<file path="config.mk">
export PLATFORM = asap7
export DESIGN_NAME = ram_burst_ctrl
export DESIGN_NICKNAME = d
export VERILOG_FILES = /design/src/rtl/ram_ctrl_pkg.sv /design/src/rtl/ram_rd_pipe.sv /design/src/rtl/ram_burst_ctrl.sv
export SDC_FILE = /design/constraint.sdc
export NUM_CORES = 1
export LEC_CHECK = 0
export ABC_AREA = 1
export BUFFER_PORTS_ARGS = -buffer_cell BUFx2_ASAP7_75t_R
export CAP_MARGIN = 20
export CORE_UTILIZATION = 25
export CORNER = BC
export DETAILED_ROUTE_END_ITERATION = 7
export SYNTH_ARGS = -nofsm -noshare
export SYNTH_HDL_FRONTEND = slang
export SYNTH_HIERARCHICAL = 1
export SYNTH_MINIMUM_KEEP_SIZE = 0
export SYNTH_SLANG_ARGS = --single-unit
</file>
<file path="constraint.sdc">
# times in ps, capacitances in fF
create_clock -name clk -period 440 [get_ports clk]
set_clock_uncertainty 20 [all_clocks]
set_input_delay 44 -clock clk [delete_from_list [all_inputs] [get_ports clk]]
set_output_delay 44 -clock clk [all_outputs]
set_load 5 [all_outputs]
</file>
<file path="src/rtl/ram_ctrl_pkg.sv">
// Shared constants for the RAM burst controller: bus widths, read-latency range and FSM encoding.
package ram_ctrl_pkg;

  localparam int DEF_DATA_W = 16;
  localparam int DEF_ADDR_W = 5;

  localparam int RD_LAT_MIN = 1;
  localparam int RD_LAT_MAX = 4;

  localparam logic [2:0] ST_IDLE  = 3'd0;
  localparam logic [2:0] ST_WRITE = 3'd1;
  localparam logic [2:0] ST_READ  = 3'd2;
  localparam logic [2:0] ST_DRAIN = 3'd3;
  localparam logic [2:0] ST_CLEAR = 3'd4;

  function automatic int clamp_rd_lat(input int lat);
    if (lat < RD_LAT_MIN) return RD_LAT_MIN;
    if (lat > RD_LAT_MAX) return RD_LAT_MAX;
    return lat;
  endfunction

endpackage

</file>
<file path="src/rtl/ram_rd_pipe.sv">
// Read-return pipeline: tracks in-flight RAM reads and registers the returning data as a pulse stream.
module ram_rd_pipe
  import ram_ctrl_pkg::*;
#(
  parameter int DATA_W = DEF_DATA_W,
  parameter int RD_LAT = 1
) (
  input  logic              clk,
  input  logic              rst_n,
  input  logic              i_issue,
  input  logic [DATA_W-1:0] i_mem_data,
  output logic              o_rd_valid,
  output logic [DATA_W-1:0] o_rd_data,
  output logic              o_empty
);

  logic [RD_LAT-1:0] r_vld;
  logic              r_rd_valid;
  logic [DATA_W-1:0] r_rd_data;

  always_ff @(posedge clk or negedge rst_n) begin
    if (!rst_n) begin
      r_vld      <= '0;
      r_rd_valid <= 1'b0;
      r_rd_data  <= '0;
    end else begin
      for (int i = RD_LAT - 1; i > 0; i--) begin
        r_vld[i] <= r_vld[i-1];
      end
      r_vld[0]   <= i_issue;
      r_rd_valid <= r_vld[RD_LAT-1];
      // RAM output is only meaningful on the cycle the matching valid bit emerges
      if (r_vld[RD_LAT-1]) begin
        r_rd_data <= i_mem_data;
      end
    end
  end

  assign o_rd_valid = r_rd_valid;
  assign o_rd_data  = r_rd_data;
  assign o_empty    = ~|r_vld;

endmodule

</file>
<file path="src/rtl/ram_burst_ctrl.sv">
// Burst initiator for a single-port synchronous RAM with wrapping auto-increment addressing.
// Define RAM_BURST_CTRL_CLEAR_EN to add i_clear_req and a whole-RAM zero-fill state.
module ram_burst_ctrl
  import ram_ctrl_pkg::*;
#(
  parameter int DATA_W = DEF_DATA_W,
  parameter int ADDR_W = DEF_ADDR_W,
  parameter int RD_LAT = 1
) (
  input  logic              clk,
  input  logic              rst_n,
  input  logic              i_cmd_valid,
  output logic              o_cmd_ready,
  input  logic              i_cmd_write,
  input  logic [ADDR_W-1:0] i_cmd_addr,
  input  logic [ADDR_W-1:0] i_cmd_len,
  input  logic              i_wr_valid,
  output logic              o_wr_ready,
  input  logic [DATA_W-1:0] i_wr_data,
  output logic              o_rd_valid,
  output logic [DATA_W-1:0] o_rd_data,
  output logic              o_busy,
  output logic [ADDR_W-1:0] o_mem_address,
  output logic [DATA_W-1:0] o_mem_data_in,
  output logic              o_mem_wrenable,
  output logic              o_mem_rdenable,
`ifdef RAM_BURST_CTRL_CLEAR_EN
  input  logic              i_clear_req,
`endif
  input  logic [DATA_W-1:0] i_mem_data_out
);

  localparam int LAT = clamp_rd_lat(RD_LAT);

  logic [2:0]        r_state;
  logic [ADDR_W-1:0] r_addr;
  logic [ADDR_W-1:0] r_remain;
  logic [ADDR_W-1:0] r_addr_hold;

  logic w_wr_fire;
  logic w_rd_issue;
  logic w_clr;
  logic w_step;
  logic w_last;
  logic w_on_bus;
  logic w_empty;

  assign w_wr_fire  = (r_state == ST_WRITE) && i_wr_valid;
  assign w_rd_issue = (r_state == ST_READ);
`ifdef RAM_BURST_CTRL_CLEAR_EN
  assign w_clr      = (r_state == ST_CLEAR);
`else
  assign w_clr      = 1'b0;
`endif
  assign w_step     = w_wr_fire | w_rd_issue | w_clr;
  assign w_last     = (r_remain == '0);
  assign w_on_bus   = (r_state == ST_WRITE) || (r_state == ST_READ) || w_clr;

  always_ff @(posedge clk or negedge rst_n) begin
    if (!rst_n) begin
      r_state     <= ST_IDLE;
      r_addr      <= '0;
      r_remain    <= '0;
      r_addr_hold <= '0;
    end else begin
      // Remember the last driven address so the bus stays put while idle or draining
      if (w_on_bus) begin
        r_addr_hold <= r_addr;
      end
      if (w_step) begin
        r_addr   <= r_addr + ADDR_W'(1);
        r_remain <= r_remain - ADDR_W'(1);
      end
      case (r_state)
        ST_IDLE: begin
`ifdef RAM_BURST_CTRL_CLEAR_EN
          if (i_clear_req) begin
            r_addr   <= '0;
            r_remain <= '1;
            r_state  <= ST_CLEAR;
          end else
`endif
          if (i_cmd_valid) begin
            r_addr   <= i_cmd_addr;
            r_remain <= i_cmd_len;
            r_state  <= i_cmd_write ? ST_WRITE : ST_READ;
          end
        end
        ST_WRITE: if (w_wr_fire && w_last) r_state <= ST_IDLE;
        ST_READ:  if (w_last) r_state <= ST_DRAIN;
        ST_DRAIN: if (w_empty) r_state <= ST_IDLE;
`ifdef RAM_BURST_CTRL_CLEAR_EN
        ST_CLEAR: if (w_last) r_state <= ST_IDLE;
`endif
        default:  r_state <= ST_IDLE;
      endcase
    end
  end

  ram_rd_pipe #(
    .DATA_W (DATA_W),
    .RD_LAT (LAT)
  ) u_rd_pipe (
    .clk        (clk),
    .rst_n      (rst_n),
    .i_issue    (w_rd_issue),
    .i_mem_data (i_mem_data_out),
    .o_rd_valid (o_rd_valid),
    .o_rd_data  (o_rd_data),
    .o_empty    (w_empty)
  );

  assign o_cmd_ready    = (r_state == ST_IDLE);
  assign o_wr_ready     = (r_state == ST_WRITE);
  assign o_busy         = (r_state != ST_IDLE) || !w_empty;
  assign o_mem_wrenable = w_wr_fire | w_clr;
  assign o_mem_rdenable = w_rd_issue;
  assign o_mem_address  = w_on_bus ? r_addr : r_addr_hold;
  assign o_mem_data_in  = (r_state == ST_WRITE) ? i_wr_data : '0;

endmodule
</file>
== Word level (Yosys, flattened, before mapping) ==
Index checks and enable logic that the tools add are counted.

* Register bits after elaboration: 36
* Bits of input ports: 47
* Output and inout port bits: 43
* Word-level logic and storage cells: 39

* Add/sub/neg operators: 2
* Equality and inequality tests: 7
* Muxes and demuxes: 14
* Bitwise logic cells: 1
* Reduce and logical (&&, ||, !) cells: 8

{| class="wikitable"
|+ Operators by type and width
! kind !! count
|-
| 5-bit two-way mux || 7
|-
| 16-bit two-way mux || 1
|-
| 3-bit two-way mux || 4
|-
| 3-bit case mux with 4 select lines || 1
|-
| 3-bit by 2-bit equality test with 1-bit output (second input constant) || 2
|-
| 2-bit inequality test (second input constant) || 3
|-
| 5-bit by 1-bit adder with 5-bit output (second input constant) || 1
|-
| 5-bit zero test || 1
|-
| 5-bit by 1-bit subtractor with 5-bit output (second input constant) || 1
|-
| 4-bit AND reduction || 1
|-
| 3-bit by 1-bit equality test with 1-bit output (second input constant) || 1
|-
| 3-bit zero test || 1
|-
| 3-bit nonzero test || 1
|-
| 1-bit logical AND || 2
|-
| 1-bit logical OR || 2
|-
| 2-bit two-way mux || 1
|-
| 2-bit by 1-bit inequality test with 1-bit output (second input constant) || 1
|-
| 1-bit bitwise OR || 1
|}

== Depth between registers and ports, before layout ==
Gate-level depths: netlist (run 1).

* Word-level depth: 6
* Depth in mapped cells: 8

== By module ==
The synthesis (run 1) kept the hierarchy.

{| class="wikitable"
|+ Modules (own cells, without submodules)
! module !! times used !! cells an instance !! area an instance (um2) !! sequential area each (um2)
|-
| ram_burst_ctrl || 1 || 139 || 18.648 || 6.444
|-
| ram_rd_pipe || 1 || 88 || 13.399 || 6.823
|}

== Least setup slack after synthesis (run 1) ==
OpenSTA, ideal clock, no wires.

* Kind: register -> output
* Start point: register r_state[1]
* End point: output port o_mem_address[0]
* Arrival: 149.5 ps
* Required time: 376.0 ps
* Slack: 226.5 ps
* Cell stages (with the launch flop): 5
* Cell sequence: DFFASRHQNx1 XOR2x2 BUFx2 NOR2x1 AO21x1

* Longest elaborated chain between the ends: 3

{| class="wikitable"
|+ RTL lines
! element !! line !! source
|-
| start, declared || ram_burst_ctrl.sv:35 || <nowiki>logic [2:0] r_state;</nowiki>
|-
| start signal, assigned || ram_burst_ctrl.sv:86 || <nowiki>r_state <= i_cmd_write ? ST_WRITE : ST_READ;</nowiki>
|-
| 3-bit by 1-bit equality test with 1-bit output or 3-bit by 2-bit equality test with 1-bit output (tied branches) || ram_burst_ctrl.sv:57 || <nowiki>assign w_on_bus = (r_state == ST_WRITE) || (r_state == ST_READ) || w_clr;</nowiki>
|-
| 1-bit logical OR (*) || ram_burst_ctrl.sv:57 ||
|-
| 5-bit two-way mux (*) || ram_burst_ctrl.sv:118 || <nowiki>assign o_mem_address = w_on_bus ? r_addr : r_addr_hold;</nowiki>
|-
| end, declared || ram_burst_ctrl.sv:23 || <nowiki>output logic [ADDR_W-1:0] o_mem_address,</nowiki>
|}

Mark *: on every way between the ends. The rest lies on a longest branch, timed or not.

== Worst setup path in the final report (run 1) ==
* Start point: register r_state[1]
* End point: output port o_mem_address[3]

Same word-level chain as after synthesis.

==> impl_metrics.yaml, run 1 <==
outcome:
  status: "completed"
finish:
  drive_above_1_share: 0.461
  multi_input_area_um2: 16.0
  seqCellArea_um2: 13.3
  syn2layout_area_growth_pct: 37.3
  final_cells: 455
  design_area_um2: 44.0
  nFillCells: 622
  diodes: 0
  final_nets: 419
  final_core_util: 0.352
critical_path:
  path_delay_family: "flip-flops"
  ff2ff_path_depth: 7
  rr_startpoint: "r_state[1]"
  critPathMaxFanout: 23
  crit_chain: "XOR2x2, NOR2x1, AO21x1, BUFx2"
  r2r_slack_ps: 173
  critPathCaptureType: "output pin"
  cp.arrival_ps: 256
  max_stage_delay_ps: 98
  r2r_end: "r_addr[3]"
  timing.critical_path.buf_inv: 1
  crit_type: "reg2out"
  cp_data_required_time_ps: 376
  critPathSlowestCell: "DFFASRHQNx1"
  startpoint_type: "flip-flop"
power_and_ir_drop:
  p_leak_nw: 22.6
  seqPwrFrac: 0.277
  p_int_mw: 0.525
  p_per_area_nw_per_um2: 23000
  power_mw: 1.01
  power.switching_mw: 0.487
  power_frac_clock: 0.090
  ir_drop_uv: 5440
  power_frac_comb: 0.634
  netSwitchingFraction: 0.481
route:
  vias_per_cell: 5.08
  drtIter0Drc: 63
  wl_m4_um: 63
  wl_m2_um: 246
  dr.pass1.iters: 3
  num_vias: 2312
  dr_wl_m3_um: 285
  drc_errors: 0
  routedWlPerCell_um: 1.42
  final_antenna_net_count: 0
  drt-total-wl_um: 646
placed_design:
  place_congestion: 0.531
  dp_cells: 423
  dp_hpwl_um: 498
  portBuffers: 89
  pre_cts_ws_ps: 167
  placed_cell_area_um2: 41.3
yosys:
  syn-cell-area_um2: 32.0
  async_reset_ff_frac: 1.00
  synth_top_area_share: 0.414
  yosysUniqueCellTypes: 28
  yosysWarnings: 33
  yosys_register_bits: 35
  seq_area_frac_synth: 0.414
  avgSynthCellArea_um2: 0.141
  synth_top_cell_by_area: "DFFASRHQNx1"
  synth.area.top_cells: "DFFASRHQNx1, NOR2x1, NOR2x2"
  synth-main-ff-cell: "DFFASRHQNx1"
  syn_inst: 227
clock_network:
  clockBufferDepth: 2
  cts.sinks: 35
  cts_tree: "done"
  numCtsBuffers: 5
  clock_latency_ps: 41
  htree_levels: 2
  clockRootBuffer: "BUFx4"
  cts.clk_slew.worst_paths_ps: 16
  cts_setup_buffers: 0
timing:
  final_hold_viol_count: 0
  rsz0062_at_grt: "no"
  min_period_ps: 320
  setup_ws_ps: 120
  final.setup.tns_ps: 0
  drv_slew: 0
  slew_headroom: 0.567
  post-route-period-util: 0.726
  worst_slew_pin_slew_ps: 138
  setup_violations: 0
  hold_slack_ps: 2.24
  fmax_ghz: 3.13
floorplan:
  ios: 90
  die_w_um: 13.3
  initial_core_util: 0.257
  die-area_um2: 177
  die_y_um: 13.3
  rows: 41
  core-area_um2: 125
global_route:
  overflow: 0
  grt_pass1_wl_um: 1070
  grt_max_degree: 36
  grtUsageTotal: 0.0468
  grt_pass1_vias: 2415
min_path:
  hp-class: "in2async"
flow_run:
  maxCapViolCount: 0
power groups by stage:
| stage | clock, mW | combinational [mW] | sequential (mW) |
|---|---|---|---|
| finish | 0.0907 | 0.641 | 0.280 |
| global placement | 0 | 0.636 | 0.283 |
| detailed placement | 0 | 0.642 | 0.284 |
| global route | 0.0960 | 0.671 | 0.285 |
| floorplan | 0 | 0.564 | 0.266 |
| CTS | 0.0934 | 0.648 | 0.281 |
flip-flops by register name, indices dropped and copies added, names as in the netlist:
register,cells
r_addr,5
u_rd_pipe/r_vld,1
u_rd_pipe/o_rd_valid,1
r_state,2
r_addr_hold,5
u_rd_pipe/o_rd_data,16
r_remain,5
cells in the final DEF, fill, tap and decap left out, types with 2 or more instances in the layout:
master,count
BUFx2,114
DFFASRHQNx1,35
TIEHIx1,35
INVx1,33
NOR2x1,33
NOR2x2,19
AND3x1,18
AND2x2,15
NAND2x1,13
OAI21x1,9
AOI21x1,8
AO21x1,6
BUFx4,5
XOR2x2,4
NAND3x1,4
AND2x4,4
AOI22x1,3
AO21x2,2
XNOR2x2,2
BUFx8,2
cell families after synthesis:
family / share of synthesized area
XOR/XNOR: 0.0409
flip-flops: 0.414
buffers and inverters: 0.0855
AO/OA/AOI/OAI: 0.107
other: 0.00273
AND/OR/NAND/NOR: 0.350
how the worst max path moves through the flow:
stage,start,to,depth (start not counted)
2_1_floorplan,r_state[1],o_mem_address[0],4
3_3_place_gp,r_state[1],o_mem_address[3],4
3_5_place_dp,r_state[1],o_mem_address[4],4
4_1_cts,r_state[1],o_mem_address[4],4
5_1_grt,r_state[1],o_mem_address[3],4
6_report,r_state[1],o_mem_address[3],4
area by class of cell:
cell class | instances | share of cell area
inverters | 35 | 0.0364
repair buffers | 114 | 0.189
multi-input cells | 146 | 0.362
well taps | 82 | 0.0543
clock buffers | 8 | 0.0212
tie cells | 35 | 0.0348
flip-flops and latches | 35 | 0.302
cell usage after synthesis, types with 6 or more instances:
master       instances
AND2x2              15
AND3x1              18
AO21x1               6
AOI21x1              8
DFFASRHQNx1         35
INVx1               33
NAND2x1             13
NOR2x1              33
NOR2x2              19
OAI21x1              9
timing repair:
item                      CTS  global route
gates resized for setup     0             0
hold endpoints to repair   24             0
hold buffers               24             0
layer usage:
layer / share of wire / vias up / GRT usage
M1: - / 943 / -
M2: 0.38 / 1199 / 0.0956
M3: 0.44 / 125 / 0.0849
M4: 0.098 / 45 / 0.0251
M5: 0.079 / 0 / 0.0276
M6: 0 / 0 / 0
M7: 0 / - / 0
worst reg2reg max path, stage delays in order (launching register included):
cell	delay, ps
DFFASRHQNx1	94
NAND2x2	45
INVx5	10
NOR2x2	27
INVx1	25
OAI21x1	14
NAND2x1	9
OAI21x1	10
Power figures use the tool's default switching activity.
==> run 2: changes to the inputs <==
==> constraint.sdc (replaced) <==
# times in ps, capacitances in fF
create_clock -name clk -period 263 [get_ports clk]
set_clock_uncertainty 20 [all_clocks]
set_input_delay 26.3 -clock clk [delete_from_list [all_inputs] [get_ports clk]]
set_output_delay 26.3 -clock clk [all_outputs]
set_load 5 [all_outputs]
==> impl_metrics.yaml, run 2 (synthesis gave the netlist of run 1 again) <==
floorplan:
  die_y_um: 13.3
  die-area_um2: 177
  initial_core_util: 0.257
  ios: 90
  core-area_um2: 125
  rows: 41
  die_w_um: 13.3
power_and_ir_drop:
  p_per_area_nw_per_um2: 36400
  p_leak_nw: 24.8
  power.switching_mw: 0.820
  p_int_mw: 0.901
  power_frac_comb: 0.655
  seqPwrFrac: 0.258
  power_mw: 1.72
  ir_drop_uv: 10500
  netSwitchingFraction: 0.476
  power_frac_clock: 0.087
min_path:
  holdPathStages: 4
  hold-path-endpoint: "r_remain[1]"
  hp-class: "in2reg"
  hold_path_startpoint: "i_cmd_valid"
timing:
  fmax_ghz: 3.98
  min_period_ps: 251
  slew_headroom: 0.735
  drv_slew: 0
  setup_violations: 0
  rsz0062_at_grt: "no"
  post-route-period-util: 0.955
  final.setup.tns_ps: 0
  worst_slew_pin_slew_ps: 84.9
  final_hold_viol_count: 0
  setup_ws_ps: 11.8
clock_network:
  numCtsBuffers: 5
  clockBufferDepth: 2
  cts.sinks: 35
  cts.clk_slew.worst_paths_ps: 16
  clock_latency_ps: 41
  clockRootBuffer: "BUFx4"
  cts_tree: "done"
  htree_levels: 2
critical_path:
  r2r_slack_ps: 37
  path_delay_family: "buffers and inverters"
  cp_data_required_time_ps: 217
  critPathSlowestCell: "DFFASRHQNx1"
  rr_startpoint: "r_state[0]"
  timing.critical_path.buf_inv: 4
  ff2ff_path_depth: 8
  crit_type: "reg2out"
  critPathMaxFanout: 20
  startpoint_type: "flip-flop"
  critPathCaptureType: "output pin"
  r2r_end: "r_addr[4]"
  crit_top_cell: "INVx1"
  max_stage_delay_ps: 58
  crit_chain: "BUFx3, INVx1, NAND2x1, INVx1, BUFx2"
  cp.arrival_ps: 205
global_route:
  grt_pass1_vias: 2544
  grtUsageTotal: 0.0499
  overflow: 0
  grt_max_degree: 34
  grt_pass1_wl_um: 1140
route:
  num_vias: 2504
  vias_per_cell: 5.02
  dr_wl_m3_um: 326
  routedWlPerCell_um: 1.37
  wl_m2_um: 246
  drc_errors: 0
  final_antenna_net_count: 0
  wl_m4_um: 60
  drtIter0Drc: 22
  dr.pass1.iters: 3
  drt-total-wl_um: 682
finish:
  largest_register_ffs: 16
  seqCellArea_um2: 13.3
  nFillCells: 623
  drive_above_1_share: 0.520
  final_common_cell: "BUFx2"
  final_nets: 463
  final_cell_mix: "BUFx2, DFFASRHQNx1, TIEHIx1"
  diodes: 0
  multi_input_area_um2: 16.0
  syn2layout_area_growth_pct: 47.5
placed_design:
  dp_hpwl_um: 503
  place_congestion: 0.571
  pre_cts_ws_ps: 26.2
  portBuffers: 89
flow_run:
  maxCapViolCount: 0
outcome:
  status: "completed"
[run 2: per-stage QoR]
step	hold slack, ps	cells	utilization	area, um2
2_1_floorplan	-10.6	260	-	33.5
5_1_grt	0.347	499	0.378	47.3
4_1_cts	0.139	499	0.378	47.3
6_report	0.717	499	0.378	47.3
3_3_place_gp	18.2	424	0.331	41.4
3_5_place_dp	18.5	424	0.331	41.4
[run 2: how the worst max path moves through the flow]
stage | startpoint | to | slack (ps) | cells past startpoint
finish | r_state[1] | o_mem_rdenable | 12 | 5
global placement | r_state[0] | o_mem_data_in[8] | 31 | 3
CTS | r_state[1] | o_mem_rdenable | 10 | 5
floorplan | r_state[1] | o_mem_address[0] | 67 | 4
global route | r_state[1] | o_mem_rdenable | 2 | 5
detailed placement | r_state[0] | o_mem_data_in[8] | 26 | 3
[run 2: power by group through the flow]
stage | logic (mW) | clock network (mW) | registers (mW)
6_report | 1.13 | 0.151 | 0.444
5_1_grt | 1.18 | 0.160 | 0.452
4_1_cts | 1.14 | 0.155 | 0.445
3_5_place_dp | 1.09 | 0 | 0.458
3_3_place_gp | 1.08 | 0 | 0.456
2_1_floorplan | 0.943 | 0 | 0.445
[run 2: metal layers]
metal,vias to the layer above,global-route usage,part of all wire
M1,1031,-,-
M2,1299,0.0959,0.36
M3,129,0.0979,0.48
M4,45,0.0244,0.088
M5,0,0.0285,0.072
M6,0,0,0
M7,-,0,0
[run 2: cell type report]
cell class,count,share of cell area
inverters,35,0.0342
multi-input cells,146,0.338
tie cells,35,0.0324
clock buffers,8,0.0197
flip-flops and latches,35,0.281
repair buffers,158,0.245
well taps,82,0.0506
[run 2: what timing repair did]
action	4_1_cts	5_1_grt
resized for setup	1	0
hold buffers	66	0
endpoints found under the hold margin	63	0
setup buffers	1	0
endpoints found under the setup margin	22	0
[run 2: worst register-to-register path, stage delays in order, from the launching register on]
cell and delay (ps):
DFFASRHQNx1 52, BUFx3 27, NAND2x2 20, INVx5 9
NOR2x2 26, INVx1 27, OAI21x1 14, NAND2x1 9
AOI21x1 10
==> run 3: changes to the inputs <==
--- a/config.mk
+++ b/config.mk
@@ -8,9 +8,12 @@
 export ABC_AREA = 1
 export BUFFER_PORTS_ARGS = -buffer_cell BUFx2_ASAP7_75t_R
 export CAP_MARGIN = 20
+export CELL_PAD_IN_SITES_DETAIL_PLACEMENT = 0
+export CELL_PAD_IN_SITES_GLOBAL_PLACEMENT = 2
 export CORE_UTILIZATION = 25
 export CORNER = BC
 export DETAILED_ROUTE_END_ITERATION = 7
+export PLACE_DENSITY_LB_ADDON = 0.1
 export SYNTH_ARGS = -nofsm -noshare
 export SYNTH_HDL_FRONTEND = slang
 export SYNTH_HIERARCHICAL = 1
==> impl_metrics.yaml, run 3 (synthesis gave the netlist of run 1 again) <==
finish:
  syn2layout_area_growth_pct: 48.5
  final_common_cell: "BUFx2"
  diodes: 0
  final_nets: 467
  largest_register_ffs: 16
  final_cell_mix: "BUFx2, DFFASRHQNx1, TIEHIx1"
  drive_above_1_share: 0.525
  final_core_util: 0.381
power_and_ir_drop:
  p_leak_nw: 25.0
  power_frac_comb: 0.661
  power_mw: 1.75
  p_int_mw: 0.924
  power.switching_mw: 0.827
  p_per_area_nw_per_um2: 36800
  ir_drop_uv: 11600
  netSwitchingFraction: 0.472
  power_frac_clock: 0.087
  seqPwrFrac: 0.252
placed_design:
  portBuffers: 89
  place_congestion: 0.530
  dp_hpwl_um: 515
critical_path:
  crit_type: "reg2out"
  startpoint: "r_state[1]"
  cp.arrival_ps: 203
  startpoint_type: "flip-flop"
  rr_startpoint: "r_state[0]"
  critPathCaptureType: "output pin"
  cp_data_required_time_ps: 217
  critPathMaxFanout: 20
timing:
  hold_slack_ps: 2.01
  post-route-period-util: 0.949
  final_hold_viol_count: 0
  rsz0062_at_grt: "no"
  worst_slew_pin_slew_ps: 124
  final.setup.tns_ps: 0
  fmax_ghz: 4.01
  slew_headroom: 0.614
  min_period_ps: 250
  setup_violations: 0
  drv_slew: 0
route:
  final_antenna_net_count: 0
  routedWlPerCell_um: 1.37
  vias_per_cell: 4.95
  drtIter0Drc: 39
  drt-total-wl_um: 688
  dr.pass1.iters: 3
  drc_errors: 0
  num_vias: 2490
clock_network:
  cts.clk_slew.worst_paths_ps: 16
  htree_levels: 2
  numCtsBuffers: 5
  cts_tree: "done"
  clockBufferDepth: 2
  clockRootBuffer: "BUFx4"
  clock_latency_ps: 41
  cts.sinks: 35
flow_run:
  maxCapViolCount: 0
min_path:
  hp-class: "in2reg"
  hold_path_startpoint: "i_cmd_addr[3]"
global_route:
  overflow: 0
  grt_max_degree: 35
  grtUsageTotal: 0.0502
  grt_pass1_vias: 2583
  grt_pass1_wl_um: 1150
floorplan:
  initial_core_util: 0.257
  die_y_um: 13.3
  die-area_um2: 177
  ios: 90
  rows: 41
  die_w_um: 13.3
  core-area_um2: 125
outcome:
  status: "completed"
-- run 3: changes by cell type in the layout (fill, tap and decap cells not counted), sizes merged --
| cell | change |
|---|---|
| BUF | +4 |
-- run 3: area by class of cell --
type	instances	area [um2]
Multi-Input combinational cell	146	16.0
Timing Repair Buffer	162	11.9
Fill cell	702	77.3
Sequential cell	35	13.3
Tap cell	82	2.39
Inverter	35	1.62
Clock buffer	8	0.933
Tie cell	35	1.53
-- run 3: worst paths after layout --
path	endpoint	slack, ps	cells after the start
worst max-delay path	o_mem_rdenable	13	5
worst min-delay path	r_addr[3]	2	5
worst max register to register	r_addr[4]	50	8
worst min register to register	u_rd_pipe/o_rd_data[10]	30	2
max in group asynchronous	u_rd_pipe/o_rd_data[13]	167	4
min in group asynchronous	u_rd_pipe/o_rd_data[15]	7	3
-- run 3: per-stage QoR --
| step | worst slack [ps] | cell area, um2 | instances |
|---|---|---|---|
| after global placement | 33.1 | 41.5 | 425 |
| after floorplan | 67.2 | 33.5 | 260 |
| final | 13.4 | 47.6 | 503 |
| after detailed placement | 33.0 | 41.5 | 425 |
| after global routing | 4.51 | 47.6 | 503 |
| after CTS | 8.93 | 47.6 | 503 |
-- run 3: what timing repair did --
| action | in CTS | in global routing |
|---|---|---|
| endpoints found under the setup margin | 22 | 0 |
| setup buffers | 3 | 0 |
| endpoints found under the hold margin | 63 | 0 |
| hold buffers | 67 | 0 |
| gates resized for setup | 1 | 0 |
-- run 3: per-layer routing --
metal / vias to the layer above / track usage / routed length [um]
M1: 1039 / - / -
M2: 1295 / 0.102 / 268
M3: 117 / 0.0929 / 300
M4: 39 / 0.0289 / 76
M5: 0 / 0.0253 / 43
M6: 0 / 0 / 0
M7: - / 0 / 0
-- run 3: critical path, stage by stage (launching register included) --
cell and delay, ps:
DFFASRHQNx1 58, BUFx3 32, INVx1 27, NAND2x1 13
INVx1 9, BUFx2 20
-- run 3: power groups by stage --
stage / logic, mW / clock network (mW) / registers [mW]
after global routing: 1.22 / 0.164 / 0.449
after floorplan: 0.943 / 0 / 0.445
after detailed placement: 1.10 / 0 / 0.459
after CTS: 1.17 / 0.159 / 0.443
final: 1.16 / 0.152 / 0.441
after global placement: 1.10 / 0 / 0.458
